===== src/rtl/cpu_types_pkg.sv =====
// Shared types for the branch prediction unit: control-flow kinds, predictor modes
// and the BTB entry layout.
package cpu_types_pkg;

  typedef enum logic [1:0] {
    KindNone   = 2'b00,
    KindBranch = 2'b01,
    KindJump   = 2'b10,
    KindRsvd   = 2'b11
  } upd_kind_e;

  localparam int unsigned ModeStatic = 0;
  localparam int unsigned ModeOneBit = 1;
  localparam int unsigned ModeTwoBit = 2;

  localparam logic [1:0] CtrReset = 2'b01;
  localparam logic [1:0] CtrAlloc = 2'b10;

  // Tag is sized for the smallest BTB; unused upper bits stay zero.
  typedef struct packed {
    logic        valid;
    logic [29:0] tag;
    logic [29:0] target;
    logic        is_jump;
    logic [1:0]  ctr;
  } btb_entry_t;

  localparam btb_entry_t EntryReset = '{
    valid:   1'b0,
    tag:     30'd0,
    target:  30'd0,
    is_jump: 1'b0,
    ctr:     CtrReset
  };

  function automatic logic is_ctrl_kind(logic [1:0] kind);
    return (kind == KindBranch) || (kind == KindJump);
  endfunction

endpackage


===== src/rtl/sat_counter2.sv =====
// Next-state logic for the per-entry 2-bit direction counter, covering both
// the saturating (MODE 2) and last-outcome (MODE 1) policies.
module sat_counter2
  import cpu_types_pkg::*;
#(
  parameter int unsigned MODE = ModeTwoBit
) (
  input  logic [1:0] ctr,
  input  logic       taken,
  input  logic       alloc,
  output logic [1:0] ctr_next
);

  always_comb begin
    ctr_next = ctr;
    if (MODE == ModeOneBit) begin
      ctr_next = taken ? 2'b11 : 2'b00;
    end else if (alloc) begin
      ctr_next = CtrAlloc;
    end else if (taken) begin
      if (ctr != 2'b11) ctr_next = ctr + 2'd1;
    end else begin
      if (ctr != 2'b00) ctr_next = ctr - 2'd1;
    end
  end

endmodule


===== src/rtl/branch_predict_unit.sv =====
// Direct-mapped BTB with per-entry direction counters: combinational fetch-stage
// lookup, memory-stage resolution/update and saturating statistics.
module branch_predict_unit
  import cpu_types_pkg::*;
#(
  parameter int unsigned ENTRIES = 16,
  parameter int unsigned MODE    = 2,
  parameter int unsigned STAT_W  = 16
) (
  input  logic              CLK,
  input  logic              nRST,
  input  logic [31:0]       fetch_pc,
  output logic              pred_hit,
  output logic              pred_taken,
  output logic [31:0]       pred_target,
  input  logic              upd_valid,
  input  logic [31:0]       upd_pc,
  input  logic [31:0]       upd_target,
  input  logic [1:0]        upd_kind,
  input  logic              upd_taken,
  input  logic              upd_pred_taken,
  input  logic [31:0]       upd_pred_target,
  output logic              btb_correct,
  output logic              btb_wrongtype,
  output logic [STAT_W-1:0] lookups,
  output logic [STAT_W-1:0] mispredicts
);

  localparam int unsigned IDX_W = $clog2(ENTRIES);

  btb_entry_t btb_q [ENTRIES];

  logic [IDX_W-1:0]  fetch_idx, upd_idx;
  logic [29:0]       fetch_tag, upd_tag;
  btb_entry_t        fetch_e, upd_e, wr_entry;
  logic              upd_hit, wr_en;
  logic              is_branch, is_jump, target_ok;
  logic [1:0]        ctr_next;
  logic [STAT_W-1:0] lookups_q, mispredicts_q;
  logic              unused_bits;

  assign unused_bits = ^{fetch_pc[1:0], upd_pc[1:0], upd_target[1:0]};

  // Lookup
  assign fetch_idx = fetch_pc[IDX_W+1:2];
  assign fetch_tag = {{IDX_W{1'b0}}, fetch_pc[31:IDX_W+2]};
  assign fetch_e   = btb_q[fetch_idx];

  assign pred_hit    = fetch_e.valid && (fetch_e.tag == fetch_tag);
  assign pred_taken  = (MODE != ModeStatic) && pred_hit && (fetch_e.is_jump || fetch_e.ctr[1]);
  assign pred_target = pred_taken ? {fetch_e.target, 2'b00} : fetch_pc + 32'd4;

  // Resolution
  assign upd_idx = upd_pc[IDX_W+1:2];
  assign upd_tag = {{IDX_W{1'b0}}, upd_pc[31:IDX_W+2]};
  assign upd_e   = btb_q[upd_idx];
  assign upd_hit = upd_e.valid && (upd_e.tag == upd_tag);

  assign is_branch = (upd_kind == KindBranch);
  assign is_jump   = (upd_kind == KindJump);
  assign target_ok = !upd_taken || (upd_pred_target == upd_target);

  assign btb_wrongtype = upd_valid && upd_pred_taken && !is_ctrl_kind(upd_kind);
  assign btb_correct   = !upd_valid ||
                         (!btb_wrongtype && (upd_pred_taken == upd_taken) && target_ok);

  sat_counter2 #(
    .MODE (MODE)
  ) u_ctr (
    .ctr      (upd_e.ctr),
    .taken    (upd_taken),
    .alloc    (!upd_hit),
    .ctr_next (ctr_next)
  );

  always_comb begin
    wr_en    = 1'b0;
    wr_entry = upd_e;
    if ((MODE != ModeStatic) && upd_valid) begin
      if (btb_wrongtype) begin
        // A non-control instruction was predicted taken: drop its stale entry.
        if (upd_hit) begin
          wr_en          = 1'b1;
          wr_entry.valid = 1'b0;
        end
      end else if (is_branch || is_jump) begin
        if (upd_hit) begin
          wr_en            = 1'b1;
          wr_entry.is_jump = is_jump;
          if (is_branch) wr_entry.ctr = ctr_next;
          if (upd_taken) wr_entry.target = upd_target[31:2];
        end else if (upd_taken) begin
          wr_en    = 1'b1;
          wr_entry = '{
            valid:   1'b1,
            tag:     upd_tag,
            target:  upd_target[31:2],
            is_jump: is_jump,
            ctr:     ctr_next
          };
        end
      end
    end
  end

  always_ff @(posedge CLK or negedge nRST) begin
    if (!nRST) begin
      for (int unsigned i = 0; i < ENTRIES; i++) begin
        btb_q[i] <= EntryReset;
      end
    end else if (wr_en) begin
      btb_q[upd_idx] <= wr_entry;
    end
  end

  always_ff @(posedge CLK or negedge nRST) begin
    if (!nRST) begin
      lookups_q     <= '0;
      mispredicts_q <= '0;
    end else begin
      if (lookups_q != '1) lookups_q <= lookups_q + STAT_W'(1);
      if (upd_valid && !btb_correct && (mispredicts_q != '1)) begin
        mispredicts_q <= mispredicts_q + STAT_W'(1);
      end
    end
  end

  assign lookups     = lookups_q;
  assign mispredicts = mispredicts_q;

endmodule


===== config.mk =====
export PLATFORM = ihp-sg13g2
export DESIGN_NAME = branch_predict_unit
export DESIGN_NICKNAME = d
export VERILOG_FILES = /design/src/rtl/cpu_types_pkg.sv /design/src/rtl/sat_counter2.sv /design/src/rtl/branch_predict_unit.sv
export SDC_FILE = /design/constraint.sdc
export NUM_CORES = 2
export LEC_CHECK = 0
export ABC_AREA = 1
export CAP_MARGIN = 20
export CELL_PAD_IN_SITES_DETAIL_PLACEMENT = 1
export CELL_PAD_IN_SITES_GLOBAL_PLACEMENT = 2
export CORE_ASPECT_RATIO = 2
export CORE_MARGIN = 20
export CORE_UTILIZATION = 42
export DETAILED_ROUTE_END_ITERATION = 10
export DONT_BUFFER_PORTS = 1
export HOLD_SLACK_MARGIN = 0.15
export MAX_ROUTING_LAYER = Metal4
export PLACE_DENSITY_LB_ADDON = 0.3
export SETUP_SLACK_MARGIN = 0.05
export SLEW_MARGIN = 0
export SYNTH_ARGS = -nofsm -noshare
export SYNTH_HDL_FRONTEND = slang
export SYNTH_HIERARCHICAL = 1
export SYNTH_SLANG_ARGS = --single-unit

===== constraint.sdc =====
create_clock -name CLK -period 6.35 [get_ports CLK]
set_input_delay 1.905 -clock CLK [delete_from_list [all_inputs] [get_ports CLK]]
set_output_delay 1.905 -clock CLK [all_outputs]
set_load 0.005 [all_outputs]

==> results.sh <==
export IMPL_r2r_start="btb_q[490]"
export IMPL_yosys_top_cells_area="dfrbpq_1 (47%), nand2_1 (22%), a22oi_1 (9.4%)"
export IMPL_netlist_instances=7307
export IMPL_dieArea_um2=305000
export IMPL_drv_cap=0
export IMPL_maxSlewViolCount=0
export IMPL_root_buffer="buf_16"
export IMPL_num_rows=190
export IMPL_seq_area_frac_synth=0.473
export IMPL_ys_types=35
export IMPL_clkPwrFrac=0.380
export IMPL_synth_main_ff_cell="dfrbpq_1"
export IMPL_place_ws_ns=-0.467
export IMPL_leakagePower_uw=8.48
export IMPL_port_buffers=0
export IMPL_hold_buffers=0
export IMPL_start_kind="input port"
export IMPL_tritoncts="done"
export IMPL_placement_cell_area_um2=114000
export IMPL_drc=0
export IMPL_post_route_period_util=0.972
export IMPL_ir_drop_v=0.00682
export IMPL_syn_to_final_growth_pct=12.9
export IMPL_min_path_type="flop to flop"
export IMPL_p_int_uw=13900
export IMPL_power_frac_seq=0.555
export IMPL_clk_pin_slew_ns=0.02
export IMPL_fp_dieH_um=762
export IMPL_drt_wl_total_mm=402
export IMPL_power_uw=17100
export IMPL_tightest_slew_ns=0.778
export IMPL_timing_final_crit_period_ns=6.17
export IMPL_place_congestion=0.706
export IMPL_hold_viol_final=0
export IMPL_drt_iter0_drc=5665
export IMPL_hold_slack_ns=0.286
export IMPL_yosysWarningCount=4
export IMPL_layout_nets=8291
export IMPL_grt_pass1_vias=58700
export IMPL_cts_inserted_buffers=173
export IMPL_yosysTopAreaCell="dfrbpq_1"
export IMPL_layout_setup_ws_ns=0.180
export IMPL_pwr_share_comb=0.065
export IMPL_netlist_area_leader_share=0.473
export IMPL_dr_pass1_iters=5
export IMPL_vias=61600
export IMPL_drive_gt1_frac=0.103
export IMPL_slew_headroom=0.690
export IMPL_start_util=0.423
export IMPL_required_ns=4.45
export IMPL_die_x_um=401
export IMPL_cts_max_path_buffers=4
export IMPL_crit_start="fetch_pc[3]"
export IMPL_synthesis_area_um2=109000
export IMPL_fanout_violations=0
export IMPL_finClkSkew_ns=0.0208
export IMPL_grt_max_degree=54
export IMPL_avgViaCountPerCell=7.49
export IMPL_synthesis_nets=7442
export IMPL_power_per_cell_area_nw_per_um2=139
export IMPL_switching_power_uw=3190
export IMPL_final_area_um2=124000
export IMPL_taps=0
export IMPL_hold_start="btb_q[380]"
export IMPL_cp_end_kind="output port"
export IMPL_grt_first_pass_wirelength_mm=552
export IMPL_dp_hpwl_mm=311
export IMPL_critPathKind="input port to output port"
export IMPL_synth_ff_latch_count=1056
export IMPL_switching_share=0.186
export IMPL_wl_per_cell_um=48.9
export IMPL_antenna_found_initial=6
export IMPL_top_level_ports=203
export IMPL_cts_num_sinks=1056
export IMPL_rsz0062_at_grt="true"
export IMPL_cp_max_fo=6
export IMPL_finalSetupViolations=0
export IMPL_arrival_ns=4.27
export IMPL_max_clock_freq_mhz=162
export IMPL_synth_area_per_cell_um2=15.0
export IMPL_cts_max_level=5
export IMPL_core_um2=259000
export IMPL_insertion_delay_ns=0.40
export IMPL_grt_usage=0.228
export IMPL_antenna_left=0
export IMPL_gr_total_overflow=0
export IMPL_status="finished, final reports clean"
==> critical path, cell delays in order <==
cell     delay (ns)
nand2_2        0.10
buf_1          0.13
nor2_2         0.13
nand4_1        0.18
nor3_2         0.12
nand4_1        0.13
buf_4          0.14
nor3_2         0.10
nand4_1        0.17
nor3_2         0.21
nand4_1        0.23
nor2_2         0.12
nand2_2        0.09
nor2b_2        0.13
xor2_1         0.13
nand2_1        0.06
o21ai_1        0.06
buf_2          0.12
==> layout by cell type, fill, tap and decap left out, drive strengths merged <==
master     synthesis  final
nand2           3294   3294
buf              674   1533
dfrbpq          1056   1056
a22oi            952    952
a21oi            360    360
inv              189    189
nor2             134    134
nand3            121    121
a221oi            85     85
o21ai             73     73
nor2b             65     65
antennanp          0     55
nand4             52     52
nor3              50     50
xnor2             47     47
nand2b            45     45
nor4              31     31
a21o              28     28
and2              12     12
or2               10     10
or4                8      8
and3               8      8
xor2               7      7
mux2               5      5
nand3b             1      1
==> path summary, 6_finish.rpt <==
path | endpoint | slack (ns) | cells after the start
max | pred_target[27] | 0.18 | 18
min | btb_q[380] | 0.29 | 2
min reg2reg | btb_q[380] | 0.29 | 2
max in group asynchronous | btb_q[457] | 2.52 | 9
max reg2reg | btb_q[177] | 3.05 | 21
min in group asynchronous | btb_q[417] | 1.61 | 0
==> routing by layer <==
layer	vias up	track usage	part of all wire	wire [um]
Metal2	30600	0.421	0.49	197000
Metal5	-	-	0	0
Metal1	27200	-	-	-
Metal3	3783	0.236	0.40	162000
Metal4	0	0.0263	0.11	43100
==> sequential cells by signal, indices dropped and copies added, names as in the netlist <==
signal       count
btb_q         1024
lookups         16
mispredicts     16
==> power groups by stage <==
| stage | sequential [uW] | combinational [uW] | clock (uW) |
|---|---|---|---|
| CTS | 9500 | 1080 | 6460 |
| global placement | 9570 | 1050 | 0 |
| detailed placement | 9570 | 1080 | 0 |
| finish | 9510 | 1110 | 6510 |
| global route | 9520 | 1190 | 6700 |
| floorplan | 9520 | 561 | 0 |
==> Yosys cell counts, types with 21 or more instances <==
| library cell | n |
|---|---|
| nand2_1 | 3274 |
| dfrbpq_1 | 1056 |
| a22oi_1 | 952 |
| a21oi_1 | 360 |
| buf_1 | 198 |
| buf_2 | 194 |
| inv_1 | 183 |
| buf_4 | 130 |
| nand3_1 | 121 |
| nor2_1 | 113 |
| buf_16 | 103 |
| a221oi_1 | 85 |
| o21ai_1 | 73 |
| nor2b_1 | 64 |
| nand4_1 | 52 |
| buf_8 | 49 |
| nor3_1 | 47 |
| xnor2_1 | 47 |
| nand2b_1 | 45 |
| nor4_1 | 30 |
| a21o_1 | 28 |
| nor2_2 | 21 |
==> area by class of cell <==
cell class | instances | area (um2)
timing repair buffer | 1348 | 16200
fill | 17700 | 135000
inverter | 189 | 1050
multi-input combinational | 5388 | 45900
clock buffer | 185 | 8390
antenna | 55 | 299
sequential | 1056 | 51700
==> logic make-up (layout without fill, tap and decap cells) <==
group | after synthesis | in the layout | synth area share
simple gates | 3831 | 3831 | 0.265
compound gates | 1498 | 1498 | 0.145
flops | 1056 | 1056 | 0.473
buf+inv | 863 | 1722 | 0.109
xor+xnor | 54 | 54 | 0.00717
mux | 5 | 5 | 0.000830
other cells | 0 | 55 | 0
==> timing repair <==
item,CTS,global route
setup buffers,5,17
cloned,0,0
pin swaps,8,18
resized for setup,12,56
hold endpoints to repair,0,0
setup endpoints to repair,33,31
==> per-stage QoR <==
step	util	instances	setup TNS [ns]
floorplan	-	7307	0
global placement	0.441	7963	-9.09
detailed placement	0.441	7963	-9.21
CTS	0.474	8153	0
global route	0.477	8218	-0.380
finish	0.477	8221	0
Power figures use the tool's default switching activity.
